Note: the PDK is modified. The flow below ran on ASAP7 with modified .lib files, in which the cells' delays, pin capacitances and power were randomly rescaled. The results are therefore not those of the original ASAP7. The other PDK files (.lef, .gds, wire RC) are unchanged.

`config.mk`:
```
export PLATFORM = asap7
export DESIGN_NAME = pipeline_ctrl
export DESIGN_NICKNAME = d
export VERILOG_FILES = /design/src/rtl/pipeline_ctrl.sv
export SDC_FILE = /design/constraint.sdc
export NUM_CORES = 1
export LEC_CHECK = 0
export BC_NLDM_LIB_FILES = /design/modified/asap7sc7p5t_AO_RVT_FF_nldm_211120.lib /design/modified/asap7sc7p5t_INVBUF_RVT_FF_nldm_220122.lib /design/modified/asap7sc7p5t_OA_RVT_FF_nldm_211120.lib /design/modified/asap7sc7p5t_SIMPLE_RVT_FF_nldm_211120.lib /design/modified/asap7sc7p5t_SEQ_RVT_FF_nldm_220123.lib
export BUFFER_PORTS_ARGS = -buffer_cell BUFx2_ASAP7_75t_R
export CAP_MARGIN = 20
export CORE_MARGIN = 1.5
export CORE_UTILIZATION = 40
export CORNER = BC
export CTS_BUF_LIST = BUFx2_ASAP7_75t_R BUFx4_ASAP7_75t_R BUFx8_ASAP7_75t_R
export DETAILED_ROUTE_END_ITERATION = 10
export PLACE_DENSITY = 0.76
export SLEW_MARGIN = 5
export SYNTH_ARGS = -nofsm -noshare
export SYNTH_HDL_FRONTEND = slang
export SYNTH_SLANG_ARGS = --single-unit
```
`constraint.sdc`:
```
# times in ps, capacitances in fF
create_clock -name clk_in -period 260 [get_ports clk_in]
set_input_delay 78 -clock clk_in [delete_from_list [all_inputs] [get_ports clk_in]]
set_output_delay 78 -clock clk_in [all_outputs]
set_load 3 [all_outputs]
```
`src/rtl/pipeline_ctrl.sv`:
```
// Hazard/stall/flush sequencer for the 5-stage IF/ID/EX/MEM/WB pipeline.
// Control outputs are combinational from state and inputs; counters are registered.
module pipeline_ctrl #(
    parameter int unsigned WB_BYPASS   = 1,
    parameter int unsigned MEM_TIMEOUT = 255
) (
    input  logic        clk_in,
    input  logic        n_rst_in,
    input  logic [31:0] IFID_ir_in,
    input  logic [4:0]  IDEX_rd_in,
    input  logic        IDEX_ctrl_reg_write_in,
    input  logic [4:0]  EXMEM_rd_in,
    input  logic        EXMEM_ctrl_reg_write_in,
    input  logic [4:0]  MEMWB_rd_in,
    input  logic        MEMWB_ctrl_reg_write_in,
    input  logic        EXMEM_ctrl_branch_in,
    input  logic        EXMEM_alu_do_branch_in,
    input  logic        mem_req_in,
    input  logic        mem_ready_in,
    output logic        pc_write_en_out,
    output logic        pc_sel_branch_out,
    output logic        ifid_write_en_out,
    output logic        ifid_flush_out,
    output logic        idex_write_en_out,
    output logic        idex_bubble_out,
    output logic        exmem_write_en_out,
    output logic        exmem_flush_out,
    output logic        memwb_write_en_out,
    output logic        mem_error_out,
    output logic [15:0] stall_count_out
);

    localparam logic [5:0] OP_R   = 6'h00;
    localparam logic [5:0] OP_J   = 6'h02;
    localparam logic [5:0] OP_JAL = 6'h03;
    localparam logic [5:0] OP_BEQ = 6'h04;
    localparam logic [5:0] OP_BNE = 6'h05;
    localparam logic [5:0] OP_BLT = 6'h06;
    localparam logic [5:0] OP_BLE = 6'h07;
    localparam logic [5:0] OP_LUI = 6'h0F;
    localparam logic [5:0] OP_SB  = 6'h28;
    localparam logic [5:0] OP_SH  = 6'h29;
    localparam logic [5:0] OP_SW  = 6'h2B;

    localparam logic [7:0] TIMEOUT  = MEM_TIMEOUT[7:0];
    localparam logic       CHECK_WB = (WB_BYPASS == 0);

    typedef enum logic [1:0] {INIT, RUN, MEM_WAIT} state_t;

    state_t      state;
    state_t      state_next;
    logic [7:0]  wait_cnt;
    logic [7:0]  wait_inc;
    logic        mem_error;
    logic [15:0] stall_count;

    logic [5:0] opcode;
    logic [4:0] rs;
    logic [4:0] rt;
    logic       uses_rs;
    logic       uses_rt;
    logic       hazard_rs;
    logic       hazard_rt;
    logic       hazard;
    logic       taken;
    logic       mem_busy;
    logic       unused_ir;

    assign opcode    = IFID_ir_in[31:26];
    assign rs        = IFID_ir_in[25:21];
    assign rt        = IFID_ir_in[20:16];
    assign unused_ir = ^IFID_ir_in[15:0];

    assign uses_rs = !(opcode inside {OP_J, OP_JAL, OP_LUI});
    assign uses_rt = opcode inside {OP_R, OP_BEQ, OP_BNE, OP_BLT, OP_BLE, OP_SW, OP_SH, OP_SB};

    function automatic logic src_conflict(input logic [4:0] src);
        logic hit;
        hit = (IDEX_ctrl_reg_write_in && (IDEX_rd_in == src))
           || (EXMEM_ctrl_reg_write_in && (EXMEM_rd_in == src))
           || (CHECK_WB && MEMWB_ctrl_reg_write_in && (MEMWB_rd_in == src));
        return (src != 5'd0) && hit;
    endfunction

    assign hazard_rs = uses_rs && src_conflict(rs);
    assign hazard_rt = uses_rt && src_conflict(rt);
    assign hazard    = hazard_rs || hazard_rt;
    assign taken     = EXMEM_ctrl_branch_in && EXMEM_alu_do_branch_in;
    assign mem_busy  = mem_req_in && !mem_ready_in;
    assign wait_inc  = (wait_cnt == 8'hFF) ? 8'hFF : wait_cnt + 8'd1;

    // RUN and MEM_WAIT share one decision: a wait that ends (ready or request
    // withdrawn) is just a RUN cycle without mem_busy.
    always_comb begin
        pc_write_en_out    = 1'b0;
        pc_sel_branch_out  = 1'b0;
        ifid_write_en_out  = 1'b0;
        ifid_flush_out     = 1'b0;
        idex_write_en_out  = 1'b0;
        idex_bubble_out    = 1'b0;
        exmem_write_en_out = 1'b0;
        exmem_flush_out    = 1'b0;
        memwb_write_en_out = 1'b0;
        state_next         = state;
        unique case (state)
            RUN, MEM_WAIT: begin
                if (mem_busy) begin
                    state_next = MEM_WAIT;
                end else begin
                    state_next         = RUN;
                    idex_write_en_out  = 1'b1;
                    exmem_write_en_out = 1'b1;
                    memwb_write_en_out = 1'b1;
                    if (taken) begin
                        pc_write_en_out   = 1'b1;
                        pc_sel_branch_out = 1'b1;
                        ifid_write_en_out = 1'b1;
                        ifid_flush_out    = 1'b1;
                        idex_bubble_out   = 1'b1;
                        exmem_flush_out   = 1'b1;
                    end else if (hazard) begin
                        idex_bubble_out = 1'b1;
                    end else begin
                        pc_write_en_out   = 1'b1;
                        ifid_write_en_out = 1'b1;
                    end
                end
            end
            default: begin
                ifid_flush_out  = 1'b1;
                idex_bubble_out = 1'b1;
                exmem_flush_out = 1'b1;
                state_next      = RUN;
            end
        endcase
    end

    always_ff @(posedge clk_in or negedge n_rst_in) begin
        if (!n_rst_in) begin
            state       <= INIT;
            wait_cnt    <= '0;
            mem_error   <= 1'b0;
            stall_count <= '0;
        end else begin
            state <= state_next;
            if ((state == MEM_WAIT) && mem_busy) begin
                wait_cnt <= wait_inc;
                if (wait_inc >= TIMEOUT) begin
                    mem_error <= 1'b1;
                end
            end else begin
                wait_cnt <= '0;
            end
            if ((state != INIT) && !pc_write_en_out && (stall_count != 16'hFFFF)) begin
                stall_count <= stall_count + 16'd1;
            end
        end
    end

    assign mem_error_out   = mem_error;
    assign stall_count_out = stall_count;

endmodule

```
`asap7_excerpts/config.mk`:
```
# Some lines of asap7/config.mk
# The design's config.mk overrides what is set with ?=.
export DONT_USE_CELLS          = *x1p*_ASAP7* *xp*_ASAP7*
export DONT_USE_CELLS          += SDF* ICG*
export MIN_ROUTING_LAYER       ?= M2
export MIN_CLK_ROUTING_LAYER   ?= M4
export MAX_ROUTING_LAYER       ?= M7
```
`asap7_excerpts/tech.lef`:
```
# Some lines of asap7/lef/asap7_tech_1x_201209.lef
LAYER M1
  TYPE ROUTING ;
  DIRECTION VERTICAL ;
  PITCH 0.036 ;
  WIDTH 0.018 ;
END M1
LAYER M2
  TYPE ROUTING ;
  DIRECTION HORIZONTAL ;
  WIDTH 0.018 ;
  PITCH 0.045 0.036 ;
END M2
LAYER M3
  TYPE ROUTING ;
  DIRECTION VERTICAL ;
  PITCH 0.036 ;
  WIDTH 0.018 ;
END M3
LAYER M4
  TYPE ROUTING ;
  DIRECTION HORIZONTAL ;
  PITCH 0.048 ;
  WIDTH 0.024 ;
END M4
LAYER M5
  TYPE ROUTING ;
  DIRECTION VERTICAL ;
  PITCH 0.048 ;
  WIDTH 0.024 ;
END M5
LAYER M6
  TYPE ROUTING ;
  DIRECTION HORIZONTAL ;
  PITCH 0.064 ;
  WIDTH 0.032 ;
END M6
LAYER M7
  TYPE ROUTING ;
  DIRECTION VERTICAL ;
  PITCH 0.064 ;
  WIDTH 0.032 ;
  TYPE ROUTING ;
  DIRECTION VERTICAL ;
END M7
# Some lines of asap7/lef/asap7sc7p5t_28_R_1x_220121a.lef
SITE asap7sc7p5t
  CLASS CORE ;
  SIZE 0.054 BY 0.270 ;
END asap7sc7p5t
```
`asap7_excerpts/setRC.tcl`:
```
# Some lines of asap7/setRC.tcl
# Resistance in kohm and capacitance in fF, per um of wire. Final timing uses extracted values instead.
set_layer_rc -layer M2 -resistance 4.62311E-02 -capacitance 1.84542E-01
set_layer_rc -layer M3 -resistance 3.63251E-02 -capacitance 1.53955E-01
set_layer_rc -layer M4 -resistance 2.03083E-02 -capacitance 1.89434E-01
set_layer_rc -layer M5 -resistance 1.93005E-02 -capacitance 1.71593E-01
set_layer_rc -layer M6 -resistance 1.18619E-02 -capacitance 1.76146E-01
set_layer_rc -layer M7 -resistance 1.25311E-02 -capacitance 1.47030E-01
set_wire_rc -signal -resistance 3.23151E-02 -capacitance 1.73323E-01
set_wire_rc -clock -resistance 5.13971E-02 -capacitance 1.44549E-01
```
`asap7_excerpts/modified/cells.lib`:
```
/* modified .lib: these are not the original PDK's values */
/* Excerpt of the modified library that the flow read. It holds, for a selection of cell families,
   the type with the most instances after synthesis of run 1. Some cells of the worst setup path
   after synthesis of run 1 are included. Delay tables are given for some arcs of that path, cut to
   the rows and columns near its slews and loads. Of an arc's conditions, only those that set its
   delay on the path are kept. The other tables are samples, cut to their first index points. All
   files have the units and conditions of the first. Other cells, attributes and tables are omitted.
   */
/* /design/modified/asap7sc7p5t_AO_RVT_FF_nldm_211120.lib (modified) */
library (asap7sc7p5t_AO_RVT_FF_nldm_211120) {
  delay_model : table_lookup;
  capacitive_load_unit (1,ff);
  leakage_power_unit : "1pW";
  time_unit : "1ps";
  voltage_unit : "1V";
  nom_voltage : 0.77;
  lu_table_template (delay_template_7x7_x1) {
    variable_1 : input_net_transition;
    variable_2 : total_output_net_capacitance;
  }
  cell (AO22x1_ASAP7_75t_R) {
    area : 0.13122;
    pin (Y) {
      direction : output;
      function : "(A1 * A2) + (B1 * B2)";
      timing () {
        related_pin : "A2";
        timing_sense : positive_unate;
        timing_type : combinational;
        when : "(A1 * !B1 * B2)";
        cell_rise (delay_template_7x7_x1) {
          index_1 ("5, 10, 20");
          index_2 ("1.44, 2.88");
          values ( \
            "10.1862, 12.5843", \
            "10.9641, 13.356", \
            "12.5204, 14.9139" \
          );
        }
      }
    }
    pin (A1) {
      direction : input;
      capacitance : 0.464936;
    }
    pin (A2) {
      direction : input;
      capacitance : 0.505224;
    }
    pin (B1) {
      direction : input;
      capacitance : 0.492224;
    }
    pin (B2) {
      direction : input;
      capacitance : 0.522064;
    }
  }
  cell (AOI21x1_ASAP7_75t_R) {
    area : 0.11664;
    leakage_power () {
      value : 121.997;
    }
    pin (Y) {
      direction : output;
      function : "(!A1 * !B) + (!A2 * !B)";
      timing () {
        related_pin : "A2";
        timing_sense : negative_unate;
        timing_type : combinational;
        cell_fall (delay_template_7x7_x1) {
          index_1 ("5, 10");
          index_2 ("1.44, 2.88, 5.76");
          values ( \
            "4.1458, 5.74926, 8.92606", \
            "4.6819, 6.29904, 9.47562" \
          );
        }
      }
    }
    pin (A1) {
      direction : input;
      capacitance : 1.38856;
    }
    pin (A2) {
      direction : input;
      capacitance : 1.22054;
    }
    pin (B) {
      direction : input;
      capacitance : 1.39061;
    }
  }
}
/* /design/modified/asap7sc7p5t_INVBUF_RVT_FF_nldm_220122.lib (modified) */
library (asap7sc7p5t_INVBUF_RVT_FF_nldm_211120) {
  lu_table_template (delay_template_7x7_x1) {
    variable_1 : input_net_transition;
    variable_2 : total_output_net_capacitance;
  }
  power_lut_template (power_template_7x7_x1) {
    variable_1 : input_transition_time;
    variable_2 : total_output_net_capacitance;
  }
  cell (BUFx2_ASAP7_75t_R) {
    area : 0.0729;
    leakage_power () {
      value : 132.207;
    }
    pin (Y) {
      direction : output;
      function : "A";
      timing () {
        related_pin : "A";
        timing_sense : positive_unate;
        timing_type : combinational;
        cell_fall (delay_template_7x7_x1) {
          index_1 ("10, 20, 40");
          index_2 ("2.88, 5.76, 11.52");
          values ( \
            "14.3134, 17.456, 23.2161", \
            "16.9149, 20.0597, 25.7848", \
            "20.9685, 24.2206, 30.0209" \
          );
        }
      }
    }
    pin (A) {
      direction : input;
      capacitance : 0.721303;
    }
  }
  cell (INVx1_ASAP7_75t_R) {
    area : 0.04374;
    leakage_power () {
      value : 51.5336;
    }
    pin (Y) {
      direction : output;
      function : "!A";
      timing () {
        related_pin : "A";
        timing_sense : negative_unate;
        timing_type : combinational;
        cell_rise (delay_template_7x7_x1) {
          index_1 ("5, 10, 20");
          index_2 ("0.72, 1.44");
          values ( \
            "4.22141, 5.82654", \
            "5.42272, 7.19338", \
            "7.1228, 9.47477" \
          );
        }
      }
      internal_power () {
        related_pin : "A";
        rise_power (power_template_7x7_x1) {
          index_1 ("5, 10, 20");
          index_2 ("0.72, 1.44");
          values ( \
            "0.151431, 0.15596", \
            "0.145802, 0.148527", \
            "0.147768, 0.148833" \
          );
        }
      }
    }
    pin (A) {
      direction : input;
      capacitance : 0.676879;
    }
  }
}
/* /design/modified/asap7sc7p5t_OA_RVT_FF_nldm_211120.lib (modified) */
library (asap7sc7p5t_OA_RVT_FF_nldm_211120) {
  lu_table_template (delay_template_7x7_x1) {
    variable_1 : input_net_transition;
    variable_2 : total_output_net_capacitance;
  }
  cell (OA21x2_ASAP7_75t_R) {
    area : 0.10206;
    leakage_power () {
      value : 188.245;
    }
    pin (Y) {
      direction : output;
      function : "(A1 * B) + (A2 * B)";
      timing () {
        related_pin : "A2";
        timing_sense : positive_unate;
        timing_type : combinational;
        cell_rise (delay_template_7x7_x1) {
          index_1 ("5, 10, 20");
          index_2 ("1.44, 2.88, 5.76");
          values ( \
            "8.82429, 10.2971, 12.8323", \
            "9.62371, 11.0963, 13.6287", \
            "11.2049, 12.6737, 15.2072" \
          );
        }
      }
    }
    pin (A1) {
      direction : input;
      capacitance : 0.680193;
    }
    pin (A2) {
      direction : input;
      capacitance : 0.713339;
    }
    pin (B) {
      direction : input;
      capacitance : 0.699953;
    }
  }
}
/* /design/modified/asap7sc7p5t_SIMPLE_RVT_FF_nldm_211120.lib (modified) */
library (asap7sc7p5t_SIMPLE_RVT_FF_nldm_250407) {
  lu_table_template (delay_template_7x7) {
    variable_1 : input_net_transition;
    variable_2 : total_output_net_capacitance;
  }
  power_lut_template (power_template_7x7) {
    variable_1 : input_transition_time;
    variable_2 : total_output_net_capacitance;
  }
  cell (AND2x2_ASAP7_75t_R) {
    area : 0.08748;
    cell_leakage_power : 140.74;
    leakage_power () {
      value : 140.74;
    }
    pin (Y) {
      direction : output;
      function : "(A * B)";
    }
    pin (A) {
      direction : input;
      capacitance : 0.497664;
    }
    pin (B) {
      direction : input;
      capacitance : 0.50777;
    }
  }
  cell (AND3x1_ASAP7_75t_R) {
    area : 0.08748;
    pin (Y) {
      direction : output;
      function : "(A * B * C)";
      timing () {
        related_pin : "B";
        timing_sense : positive_unate;
        timing_type : combinational;
        cell_rise (delay_template_7x7) {
          index_1 ("5, 10, 20");
          index_2 ("0.72, 1.44");
          values ( \
            "13.9212, 16.0829", \
            "14.7064, 16.8619", \
            "16.2508, 18.4183" \
          );
        }
      }
    }
    pin (A) {
      direction : input;
      capacitance : 0.574923;
    }
    pin (B) {
      direction : input;
      capacitance : 0.538953;
    }
    pin (C) {
      direction : input;
      capacitance : 0.567967;
    }
  }
  cell (AND4x1_ASAP7_75t_R) {
    area : 0.10206;
    pin (Y) {
      direction : output;
      function : "(A * B * C * D)";
      timing () {
        related_pin : "D";
        timing_sense : positive_unate;
        timing_type : combinational;
        cell_rise (delay_template_7x7) {
          index_1 ("5, 10, 20");
          index_2 ("0.72, 1.44, 2.88");
          values ( \
            "17.8788, 20.2751, 24.294", \
            "18.3742, 20.7683, 24.7821", \
            "19.2375, 21.6312, 25.642" \
          );
        }
      }
    }
    pin (A) {
      direction : input;
      capacitance : 0.578679;
    }
    pin (B) {
      direction : input;
      capacitance : 0.540196;
    }
    pin (C) {
      direction : input;
      capacitance : 0.538658;
    }
    pin (D) {
      direction : input;
      capacitance : 0.554449;
    }
  }
  cell (NAND2x1_ASAP7_75t_R) {
    area : 0.08748;
    cell_leakage_power : 108.074;
    leakage_power () {
      value : 108.074;
    }
    pin (Y) {
      direction : output;
      function : "(!A) + (!B)";
      timing () {
        related_pin : "A";
        timing_sense : negative_unate;
        timing_type : combinational;
        cell_rise (delay_template_7x7) {
          index_1 ("5, 10");
          index_2 ("0.72, 1.44, 2.88");
          values ( \
            "5.11826, 6.43975, 9.00854", \
            "6.20003, 7.52941, 10.1157" \
          );
        }
      }
    }
    pin (A) {
      direction : input;
      capacitance : 1.0574;
    }
    pin (B) {
      direction : input;
      capacitance : 1.05894;
    }
  }
  cell (NOR2x1_ASAP7_75t_R) {
    area : 0.08748;
    cell_leakage_power : 71.5617;
    leakage_power () {
      value : 71.5617;
    }
    pin (Y) {
      direction : output;
      function : "(!A * !B)";
      timing () {
        related_pin : "A";
        timing_sense : negative_unate;
        timing_type : combinational;
        cell_rise (delay_template_7x7) {
          index_1 ("5, 10");
          index_2 ("0.72, 1.44");
          values ( \
            "4.66781, 5.96741", \
            "5.50625, 6.84733" \
          );
        }
      }
    }
    pin (A) {
      direction : input;
      capacitance : 1.34001;
    }
    pin (B) {
      direction : input;
      capacitance : 1.35815;
    }
  }
  cell (OR5x1_ASAP7_75t_R) {
    area : 0.11664;
    cell_leakage_power : 99.828;
    leakage_power () {
      value : 99.828;
    }
    pin (Y) {
      direction : output;
      function : "(A) + (B) + (C) + (D) + (E)";
      timing () {
        related_pin : "A";
        timing_sense : positive_unate;
        timing_type : combinational;
        cell_rise (delay_template_7x7) {
          index_1 ("5, 10, 20");
          index_2 ("0.72, 1.44, 2.88");
          values ( \
            "8.74138, 10.3032, 13.1373", \
            "9.84905, 11.4106, 14.2516", \
            "11.6813, 13.2597, 16.112" \
          );
        }
      }
    }
    pin (A) {
      direction : input;
      capacitance : 0.527626;
    }
    pin (B) {
      direction : input;
      capacitance : 0.485905;
    }
    pin (C) {
      direction : input;
      capacitance : 0.484041;
    }
    pin (D) {
      direction : input;
      capacitance : 0.484418;
    }
    pin (E) {
      direction : input;
      capacitance : 0.522334;
    }
  }
  cell (TIEHIx1_ASAP7_75t_R) {
    area : 0.04374;
    cell_leakage_power : 0.994573;
    leakage_power () {
      value : 0.994573;
    }
    pin (H) {
      direction : output;
      function : "1";
    }
  }
  cell (XNOR2x2_ASAP7_75t_R) {
    area : 0.16038;
    cell_leakage_power : 205.305;
    leakage_power () {
      value : 205.305;
    }
    pin (Y) {
      direction : output;
      function : "(A * B) + (!A * !B)";
      timing () {
        related_pin : "A";
        timing_sense : non_unate;
        timing_type : combinational;
        cell_rise (delay_template_7x7) {
          index_1 ("5, 10, 20");
          index_2 ("1.44, 2.88");
          values ( \
            "12.6485, 14.0316", \
            "13.3533, 14.7397", \
            "14.5869, 15.9715" \
          );
        }
      }
      internal_power () {
        related_pin : "B";
        rise_power (power_template_7x7) {
          index_1 ("5, 10, 20");
          index_2 ("1.44, 2.88");
          values ( \
            "1.3197, 1.34052", \
            "1.30709, 1.32667", \
            "1.29945, 1.31942" \
          );
        }
      }
    }
    pin (A) {
      direction : input;
      capacitance : 1.11471;
    }
    pin (B) {
      direction : input;
      capacitance : 1.04477;
    }
  }
}
/* /design/modified/asap7sc7p5t_SEQ_RVT_FF_nldm_220123.lib (modified) */
library (asap7sc7p5t_SEQ_RVT_FF_nldm_220123) {
  lu_table_template (delay_template_7x7) {
    variable_1 : input_net_transition;
    variable_2 : total_output_net_capacitance;
  }
  power_lut_template (passive_power_template_7x1) {
    variable_1 : input_transition_time;
  }
  cell (DFFASRHQNx1_ASAP7_75t_R) {
    area : 0.37908;
    leakage_power () {
      value : 268.846;
    }
    pin (QN) {
      direction : output;
      function : "IQN";
      timing () {
        related_pin : "CLK";
        timing_sense : non_unate;
        timing_type : rising_edge;
        cell_rise (delay_template_7x7) {
          index_1 ("5, 10");
          index_2 ("0.72, 1.44");
          values ( \
            "19.2108, 21.0474", \
            "19.9987, 21.8405" \
          );
        }
      }
    }
    pin (CLK) {
      direction : input;
      capacitance : 0.623908;
      internal_power () {
        when : "(!D * !RESETN * !SETN * !QN)";
        rise_power (passive_power_template_7x1) {
          index_1 ("5, 10, 20");
          values ( \
            "0.351225, 0.346143, 0.341221" \
          );
        }
      }
    }
    pin (D) {
      direction : input;
      capacitance : 0.773052;
    }
    pin (RESETN) {
      direction : input;
      capacitance : 0.995607;
    }
    pin (SETN) {
      direction : input;
      capacitance : 1.44393;
    }
    ff (IQN,IQNN) {
      clear : "!SETN";
      clocked_on : "CLK";
      next_state : "!D";
      preset : "!RESETN";
    }
  }
}
```
# results with the modified .lib
### Use of the excerpt's cells after synthesis of run 1

Instances and area:

| library cell | number | area (um^2) |
|---|---|---|
| INVx1 | 32 | 1.400 |
| DFFASRHQNx1 | 27 | 10.235 |
| XNOR2x2 | 27 | 4.330 |
| NOR2x1 | 13 | 1.137 |
| AND2x2 | 11 | 0.962 |
| AND3x1 | 9 | 0.787 |
| AND4x1 | 7 | 0.714 |
| NAND2x1 | 7 | 0.612 |
| AOI21x1 | 6 | 0.700 |
| OA21x2 | 6 | 0.612 |
| BUFx2 | 5 | 0.364 |
| OR5x1 | 4 | 0.467 |
| AO22x1 | 1 | 0.131 |
| TIEHIx1 | 1 | 0.044 |
| other types (17) | 41 | 5.059 |
| all cells | 197 | 27.556 |

### Slew, load and delay along the worst setup path after synthesis of run 1

OpenSTA, ideal clock, no wires.

| start of the path | value |
|---|---|
| kind | input -> output |
| arrival at the input port | 78.0 ps |

Arc by arc:

| library cell | timing arc | transitions | input slew (ps) | load capacitance (fF) | arc delay (ps) | arrival at the output (ps) |
|---|---|---|---|---|---|---|
| XNOR2x2 | A->Y | fall->rise | 0.0 | 0.55 | 11.1 | 89.1 |
| AND4x1 | D->Y | rise->rise | 3.9 | 0.54 | 17.2 | 106.3 |
| AND3x1 | B->Y | rise->rise | 7.7 | 0.71 | 14.3 | 120.6 |
| OA21x2 | A2->Y | rise->rise | 7.5 | 1.80 | 9.6 | 130.2 |
| AO22x1 | A2->Y | rise->rise | 5.7 | 1.93 | 11.1 | 141.3 |
| AOI21x1 | A2->Y | rise->fall | 8.7 | 3.72 | 7.1 | 148.4 |
| BUFx2 | A->Y | fall->fall | 12.8 | 3.00 | 15.2 | 163.5 |

| end of the path | value |
|---|---|
| arrival time | 163.5 ps |
| data required time | 182.0 ps |
| setup slack | 18.5 ps |

# results with the modified .lib
==> impl_metrics.ini, run 1 <==
[run_status]
outcome = complete, no violations

[timing]
period_share_pct = 98.3
setup_viol = 0
rsz0062_at_grt = no
layout_setup_ws_ps = 4.45
holdWs_ps = 20.6
fin_skew_ps = 3.38
setup_tns_ps = 0
relSlewSlack_pct = 71.0
final_max_slew_viol_count = 0
tightest_slew_ps = 92.9
hold_viol = 0
clock.fmax_ghz = 3.91
fin_crit_ps = 256

[critical_path]
cp_top_family = simple AND/OR/NAND/NOR gates
crit_chain = BUFx2 -> XNOR2x2 -> AND4x1 -> AND3x1 -> OA21x2 -> AO22x1 -> AO21x1 -> BUFx2
r2r_slack_ps = 82
slowest_stage = AND4x1
crit_arrival_ps = 178
slowest_delay_ps = 18
path_common_cell = BUFx2
required_ps = 182
critical_path_buf_inv_count = 2
cp-end-kind = primary output
critPathMaxFanout = 3
criticalPathCategory = primary input to primary output
worstSetupStartpointType = primary input

[final_layout]
synthToLayoutAreaGrowth_pct = 24.9
fin_cells = 339
antenna_cells = 0
n_fill_cell = 351
utilization_pct = 51.4
layout-drive-gt1-share_pct = 43.7
nets = 336
multi_input_area_um2 = 15.3
register_area_um2 = 10.2

[route]
wl_m4_um = 78
ant_nets = 0
drt-initial-drc-count = 37
vias = 1999
wl_per_cell_um = 1.56
vias_per_cell = 5.90
dr_wl_m3_um = 235
drt_first_pass_iters = 2
drt-total-wl_um = 528
drcViolationCount = 0
wl_m2_um = 197

[global_routing]
grt_util_m2_pct = 11.2
grt_pass1_vias = 1823
grt_overflow = 0
grt_max_degree = 28
grt.m3_usage_pct = 9.60
grt_pass1_wl_um = 864
grt_busiest_layer = M2
grtUsagem4_pct = 3.11
grt_usage_pct = 5.17

[place]
dp_cells = 335
portBuffers = 59
dpl.hpwl_um = 447
place.gp.congestion = 0.536
dp_slack_ps = 3.59

[pwr]
clockPowerShare_pct = 12.0
max-vdd-ir-drop_mv = 4.00
pwr-share-comb_pct = 49.2
p_seq_share_pct = 38.9
powerDensity_nw_per_um2 = 16600
p_leak_nw = 28.7
sw_frac_of_total_pct = 40.4
power.switching_mw = 0.230
internal-power_mw = 0.340

[clocking]
hold_buffers = 0
ctsRootBufferMaster = BUFx2
clk_pin_slew_ps = 31
cts_made_buffers = 3
cts_setup_buffers = 0
cts_tree = done
ctsResizeCount = 0
clk_latency_ps = 33
cts_buffer_depth = 2
cts_htree_levels = 1
clock-sinks = 27

[synthesis]
ys_ff_latch = 27
async_reset_ff_share_pct = 100
yosysMostFrequentCell = INVx1
ys_warn_count = 1
syn_area_per_cell_um2 = 0.140
synth-seq-area-share_pct = 37.1
ys.flop_type = DFFASRHQNx1
synth_area_um2 = 27.6
synth.area.top_cells = DFFASRHQNx1 (37%), XNOR2x2 (16%), INVx1 (5.1%)
synth_top_area_cell = DFFASRHQNx1
synthCells = 197
synth_top_area_share_pct = 37.1
synth_common_cells = INVx1 (32), DFFASRHQNx1 (27), XNOR2x2 (27)
synth_cell_types = 31

[floorplan]
start_util_pct = 41.2
ioPinCount = 82
rows = 30
core_area_um2 = 66.9
die_h_um = 11.3
die_x_um = 11.3
die_area_um2 = 128

[min_path]
holdCritPathClass = flip-flop to flip-flop

[run]
maxCapViolations = 0
sequential cells by signal, indices dropped and copies added (netlist names):
| signal | cells |
|---|---|
| stall_count_out | 16 |
| wait_cnt | 8 |
| state | 2 |
| mem_error_out | 1 |
final timing paths:
path	from	endpoint	depth (start not counted)
max	IFID_ir_in[18]	idex_bubble_out	8
min	mem_error_out$_DFFE_PN0P_	mem_error_out$_DFFE_PN0P_	1
max reg2reg	stall_count_out[2]$_DFFE_PN0P_	stall_count_out[6]$_DFFE_PN0P_	7
min reg2reg	mem_error_out$_DFFE_PN0P_	mem_error_out$_DFFE_PN0P_	1
max in group asynchronous	n_rst_in	wait_cnt[4]$_DFF_PN0_	1
min in group asynchronous	n_rst_in	stall_count_out[14]$_DFFE_PN0P_	1
stage by stage:
step,instance area [um2],total power [mW]
after floorplan,28.7,0.434
after global placement,34.1,0.507
after detailed placement,34.1,0.510
after CTS,34.4,0.576
after global routing,34.4,0.592
final,34.4,0.570
metal layers:
layer	part of all wire, %	vias up
M1	-	775
M2	37	1073
M3	45	128
M4	15	23
M5	3.0	0
M6	0	0
M7	0	-
final cells by class:
type                    instances  area share (%)
repair buffers                 59            12.5
clock inverters                 1           0.127
multi-input cells             130            44.4
inverters                      32            4.07
clock buffers                   3           0.636
well taps                      60            5.08
tie cells                      27            3.43
flip-flops and latches         27            29.7
kinds of logic after synthesis:
family / Yosys count / share of synthesized area [%]
AO/OA/AOI/OAI: 29 / 12.1
buffers and inverters: 39 / 7.25
flip-flops: 27 / 37.1
XOR/XNOR: 35 / 20.6
other: 1 / 0.159
AND/OR/NAND/NOR: 66 / 22.8
power by group through the flow:
stage | logic (mW) | registers (mW) | clock network [mW]
floorplan | 0.211 | 0.224 | 0
global placement | 0.280 | 0.227 | 0
detailed placement | 0.283 | 0.227 | 0
CTS | 0.284 | 0.222 | 0.0704
global route | 0.294 | 0.225 | 0.0733
finish | 0.280 | 0.222 | 0.0681
layout by cell type (no fill, tap or decap), drive strengths merged, types with 3 or more instances in the layout:
master	n
NOR2	13
AND2	12
OR2	3
AOI21	6
XOR2	4
OAI21	5
AND3	10
NAND2	7
XNOR2	31
OR3	4
DFFASRHQN	27
AO21	3
OA21	6
AND4	7
OR5	5
OA211	5
BUF	62
INV	33
TIEHI	27
Note: power is estimated with default switching activity, not from simulation.
==> inputs of run 2 (changes only) <==
--- a/config.mk
+++ b/config.mk
@@ -14,6 +14,7 @@
 export CTS_BUF_LIST = BUFx2_ASAP7_75t_R BUFx4_ASAP7_75t_R BUFx8_ASAP7_75t_R
 export DETAILED_ROUTE_END_ITERATION = 10
 export PLACE_DENSITY = 0.76
+export REMOVE_ABC_BUFFERS = 1
 export SLEW_MARGIN = 5
 export SYNTH_ARGS = -nofsm -noshare
 export SYNTH_HDL_FRONTEND = slang
# results with the modified .lib
==> run 2 against run 1 <==
Cell count increased by 0.29%. Hold slack about the same. Combinational power hardly changed. Register-to-register slack about the same. Clock power increased by 0.9%. Clock-buffer cell count stayed put. Critical endpoint unchanged.
==> impl_metrics.ini, run 2 (same netlist as run 1, synthesis figures left out) <==
[clocking]
clock-sinks = 27
clk_latency_ps = 33
hold_buffers = 0
cts_htree_levels = 1
cts_made_buffers = 3
cts_buffer_depth = 2
cts_tree = done
ctsRootBufferMaster = BUFx2
clk_pin_slew_ps = 31
cts_setup_buffers = 0

[final_layout]
largest_register_ffs = 16
fin_cells = 340
layout_common_cells = BUFx2 (62), INVx1 (33), XNOR2x2 (27), DFFASRHQNx1 (27), TIEHIx1 (27)
nets = 337
layout_commonest_cell = BUFx2
antenna_cells = 0
synthToLayoutAreaGrowth_pct = 25.2
layout-drive-gt1-share_pct = 44.3

[floorplan]
die_area_um2 = 128
die_h_um = 11.3
rows = 30
die_x_um = 11.3
ioPinCount = 82
core_area_um2 = 66.9
start_util_pct = 41.2

[run_status]
outcome = complete, no violations

[critical_path]
critPathMaxFanout = 3
reg2reg_from = stall_count_out[3]$_DFFE_PN0P_
crit_arrival_ps = 176
reg2regPathDepth = 7
critPathLaunch = IFID_ir_in[17]
criticalPathCategory = primary input to primary output
required_ps = 182
cp-end-kind = primary output
worstSetupStartpointType = primary input

[min_path]
holdCritPathClass = flip-flop to flip-flop
hold_depth = 1
min-delay-start = mem_error_out$_DFFE_PN0P_

[global_routing]
grt_max_degree = 28
grt_pass1_wl_um = 881
grt_usage_pct = 5.20
grt_pass1_vias = 1940
grt_overflow = 0

[place]
dp_slack_ps = 3.45
place.gp.congestion = 0.531
dp_cells = 336
dpl.hpwl_um = 439
portBuffers = 59

[timing]
period_share_pct = 97.8
setup_tns_ps = 0
setup_viol = 0
final_max_slew_viol_count = 0
tightest_slew_ps = 88.0
fin_crit_ps = 254
rsz0062_at_grt = no
layout_setup_ws_ps = 5.84
hold_viol = 0
relSlewSlack_pct = 72.5
clock.fmax_ghz = 3.93
fin_skew_ps = 3.60

[pwr]
p_leak_nw = 28.9
powerDensity_nw_per_um2 = 16600
total_power_mw = 0.572
max-vdd-ir-drop_mv = 4.10

[run]
maxCapViolations = 0

[route]
drcViolationCount = 0
vias = 1946
drt_first_pass_iters = 2
drt-total-wl_um = 513
ant_nets = 0
wl_per_cell_um = 1.51
vias_per_cell = 5.72
drt-initial-drc-count = 27
==> run 2: power by group <==
part / switching [mW] / internal (mW) / leakage (nW)
Clock: 0.0539 / 0.0148 / 0.224
Combinational: 0.145 / 0.136 / 24.2
Sequential: 0.0333 / 0.189 / 4.43
==> run 2: area by class of cell <==
type,count,area (um2)
Clock buffer,3,0.219
Clock inverter,1,0.0437
Fill cell,351,32.4
Inverter,32,1.40
Multi-Input combinational cell,130,15.3
Sequential cell,27,10.2
Tap cell,60,1.75
Tie cell,27,1.18
Timing Repair Buffer,60,4.39
==> run 2: path summary, 6_finish.rpt <==
kind	end	slack, ps
worst max-delay path	idex_bubble_out	6
worst min-delay path	mem_error_out$_DFFE_PN0P_	21
worst max register to register	stall_count_out[6]$_DFFE_PN0P_	83
worst min register to register	mem_error_out$_DFFE_PN0P_	21
max in group asynchronous	wait_cnt[4]$_DFF_PN0_	177
min in group asynchronous	stall_count_out[10]$_DFFE_PN0P_	66
==> run 2: what timing repair did <==
item | in CTS | in global routing
gates resized for setup | 0 | 1
setup endpoints to repair | 0 | 1
endpoints found under the hold margin | 0 | 0
==> run 2: metal layers <==
layer  global-route usage (%)  vias to the layer above  wire [um]
M7                          0                        -          0
M6                          0                        0          0
M5                       1.23                        0         18
M4                       3.69                       26         77
M3                       9.82                      113        230
M2                       10.8                     1031        187
M1                          -                      776          -
==> run 2: stage by stage <==
stage	cell area (um2)	hold slack, ps	utilization (%)
floorplan	28.1	19.0	-
global placement	34.2	19.8	51.2
detailed placement	34.2	20.1	51.2
CTS	34.5	20.7	51.5
global route	34.5	21.5	51.6
finish	34.5	20.7	51.6
==> run 2: critical path, cell delays in order <==
cell,delay [ps]
BUFx2,11
XNOR2x2,13
AND4x1,18
AND3x1,15
OA21x2,10
AO22x2,10
AO21x1,7
BUFx2,13
==> inputs of run 3 (changes only) <==
--- a/config.mk
+++ b/config.mk
@@ -5,6 +5,7 @@
 export SDC_FILE = /design/constraint.sdc
 export NUM_CORES = 1
 export LEC_CHECK = 0
+export ABC_AREA = 1
 export BC_NLDM_LIB_FILES = /design/modified/asap7sc7p5t_AO_RVT_FF_nldm_211120.lib /design/modified/asap7sc7p5t_INVBUF_RVT_FF_nldm_220122.lib /design/modified/asap7sc7p5t_OA_RVT_FF_nldm_211120.lib /design/modified/asap7sc7p5t_SIMPLE_RVT_FF_nldm_211120.lib /design/modified/asap7sc7p5t_SEQ_RVT_FF_nldm_220123.lib
 export BUFFER_PORTS_ARGS = -buffer_cell BUFx2_ASAP7_75t_R
 export CAP_MARGIN = 20
@@ -13,7 +14,7 @@
 export CORNER = BC
 export CTS_BUF_LIST = BUFx2_ASAP7_75t_R BUFx4_ASAP7_75t_R BUFx8_ASAP7_75t_R
 export DETAILED_ROUTE_END_ITERATION = 10
-export PLACE_DENSITY = 0.76
+export PLACE_DENSITY = 0.74
 export REMOVE_ABC_BUFFERS = 1
 export SLEW_MARGIN = 5
 export SYNTH_ARGS = -nofsm -noshare
# results with the modified .lib
==> run 3 against run 2 <==
Global-route usage fell by 0.30 points. Critical endpoint is now ifid_write_en_out. Combinational power rose by 3%. Core utilization fell by 1.7 points. First-iteration DRC count rose by 41%. Largest cell class unchanged.
==> impl_metrics.ini, run 3 <==
[timing]
layout_setup_ws_ps = 10.6
tightest_slew_ps = 91.8
fin_crit_ps = 249
final_max_slew_viol_count = 0
setup_viol = 0
hold_viol = 0
clock.fmax_ghz = 4.01
fin_skew_ps = 3.90
relSlewSlack_pct = 71.3
period_share_pct = 95.9
rsz0062_at_grt = no
setup_tns_ps = 0
holdWs_ps = 19.8

[pwr]
max-vdd-ir-drop_mv = 4.09
total_power_mw = 0.535
internal-power_mw = 0.286
pwr-share-comb_pct = 54.0
powerDensity_nw_per_um2 = 13000
p_leak_nw = 32.3
sw_frac_of_total_pct = 46.5
clockPowerShare_pct = 12.6
power.switching_mw = 0.249
p_seq_share_pct = 33.3

[critical_path]
r2r_slack_ps = 100
critPathMaxFanout = 5
required_ps = 182
crit_arrival_ps = 171
criticalPathCategory = primary input to primary output
worstSetupStartpointType = primary input
reg2regPathDepth = 9
cp-end-kind = primary output

[route]
dr_wl_m3_um = 283
drt-initial-drc-count = 38
drcViolationCount = 0
drt-total-wl_um = 580
wl_m4_um = 79
drt_first_pass_iters = 2
wl_m2_um = 198
vias_per_cell = 5.53
wl_per_cell_um = 1.44
vias = 2222
ant_nets = 0

[clocking]
hold_buffers = 0
clk_latency_ps = 33
clk_pin_slew_ps = 30
cts_htree_levels = 1
cts_buffer_depth = 2
cts_setup_buffers = 0
cts_tree = done
clock-sinks = 27
ctsRootBufferMaster = BUFx2
cts_made_buffers = 3
ctsResizeCount = 0

[synthesis]
synthCells = 254
yosysMostFrequentCell = INVx1
ys.flop_type = DFFASRHQNx1
synth-seq-area-share_pct = 29.9
syn_area_per_cell_um2 = 0.135
async_reset_ff_share_pct = 100
ys_ff_latch = 27
synth_cell_types = 29
synth_area_um2 = 34.2
synth_top_area_share_pct = 29.9
synth.area.top_cells = DFFASRHQNx1 (30%), OAI21x1 (12%), XOR2x2 (10%)
synth_common_cells = INVx1 (36), OAI21x1 (35), NAND2x1 (28)
ys_warn_count = 1
synth_top_area_cell = DFFASRHQNx1

[final_layout]
largest_register_ffs = 16
fin_cells = 402
layout_commonest_cell = BUFx2
layout_common_cells = BUFx2 (62), INVx1 (37), OAI21x1 (35)
layout-drive-gt1-share_pct = 34.8
n_fill_cell = 465
final_area_um2 = 41.0
synthToLayoutAreaGrowth_pct = 19.8
utilization_pct = 49.9
antenna_cells = 0
register_area_um2 = 10.2
multi_input_area_um2 = 21.1
nets = 393

[floorplan]
start_util_pct = 41.6
die_area_um2 = 150
die_x_um = 12.3
die_h_um = 12.3
ioPinCount = 82
core_area_um2 = 82.3
rows = 33

[global_routing]
grt_pass1_vias = 2204
grt_pass1_wl_um = 977
grt_max_degree = 28
grt_usage_pct = 4.90
grt_overflow = 0

[place]
dpl.hpwl_um = 521
dp_cells = 398
place.gp.congestion = 0.532
portBuffers = 59
dp_slack_ps = 10.3
place_area_um2 = 40.8

[run]
maxCapViolations = 0

[min_path]
holdCritPathClass = flip-flop to flip-flop
hold_depth = 1

[run_status]
outcome = complete, no violations
run 3: cell types whose count changed after synthesis, sizes merged, moves of 7 or more:
cell	previous run	this run
XNOR2	31	15
NAND2	7	29
INV	32	40
AND2	12	3
AND4	7	0
NOR2	13	26
AND3	10	3
XOR2	4	22
OAI21	5	35
AOI21	6	19
run 3: cells by family after synthesis:
logic type | after synthesis | synth area share [%]
other | 1 | 0.128
buffers and inverters | 49 | 8.39
AO/OA/AOI/OAI | 65 | 21.7
AND/OR/NAND/NOR | 75 | 22.6
XOR/XNOR | 37 | 17.3
flip-flops | 27 | 29.9
run 3: power by group through the flow:
stage          sequential, mW  combinational [mW]  clock, mW
4_1_cts                 0.179               0.292     0.0695
5_1_grt                 0.181               0.301     0.0728
3_5_place_dp            0.183               0.292          0
6_report                0.178               0.289     0.0677
2_1_floorplan           0.181               0.224          0
3_3_place_gp            0.182               0.289          0
run 3: metal layers:
| layer | share of wire, % | GRT usage, % |
|---|---|---|
| M7 | 0 | 0 |
| M6 | 0 | 0 |
| M4 | 14 | 2.77 |
| M3 | 49 | 10.2 |
| M5 | 3.3 | 1.23 |
| M2 | 34 | 9.59 |
run 3: final timing paths:
| check | start | to |
|---|---|---|
| max | IFID_ir_in[29] | ifid_write_en_out |
| min | mem_error_out$_DFFE_PN0P_ | mem_error_out$_DFFE_PN0P_ |
| max reg2reg | stall_count_out[0]$_DFFE_PN0P_ | stall_count_out[10]$_DFFE_PN0P_ |
| min reg2reg | mem_error_out$_DFFE_PN0P_ | mem_error_out$_DFFE_PN0P_ |
| max in group asynchronous | n_rst_in | stall_count_out[9]$_DFFE_PN0P_ |
| min in group asynchronous | n_rst_in | wait_cnt[4]$_DFF_PN0_ |
run 3: cell type report:
| cell class | instances | area share, % |
|---|---|---|
| multi-input combinational | 177 | 51.4 |
| sequential | 27 | 24.9 |
| timing repair buffer | 61 | 10.9 |
| tap | 66 | 4.69 |
| inverter | 40 | 4.55 |
| tie | 27 | 2.88 |
| clock buffer | 3 | 0.533 |
| clock inverter | 1 | 0.107 |
run 3: worst max-delay path, cell delays in order:
cell and delay [ps]:
BUFx2 16, NAND2x1 9, INVx1 7, AOI22x1 6, NAND2x1 5, NOR2x1 9
OAI21x1 8, NAND2x1 8, AOI21x1 7, BUFx2 15
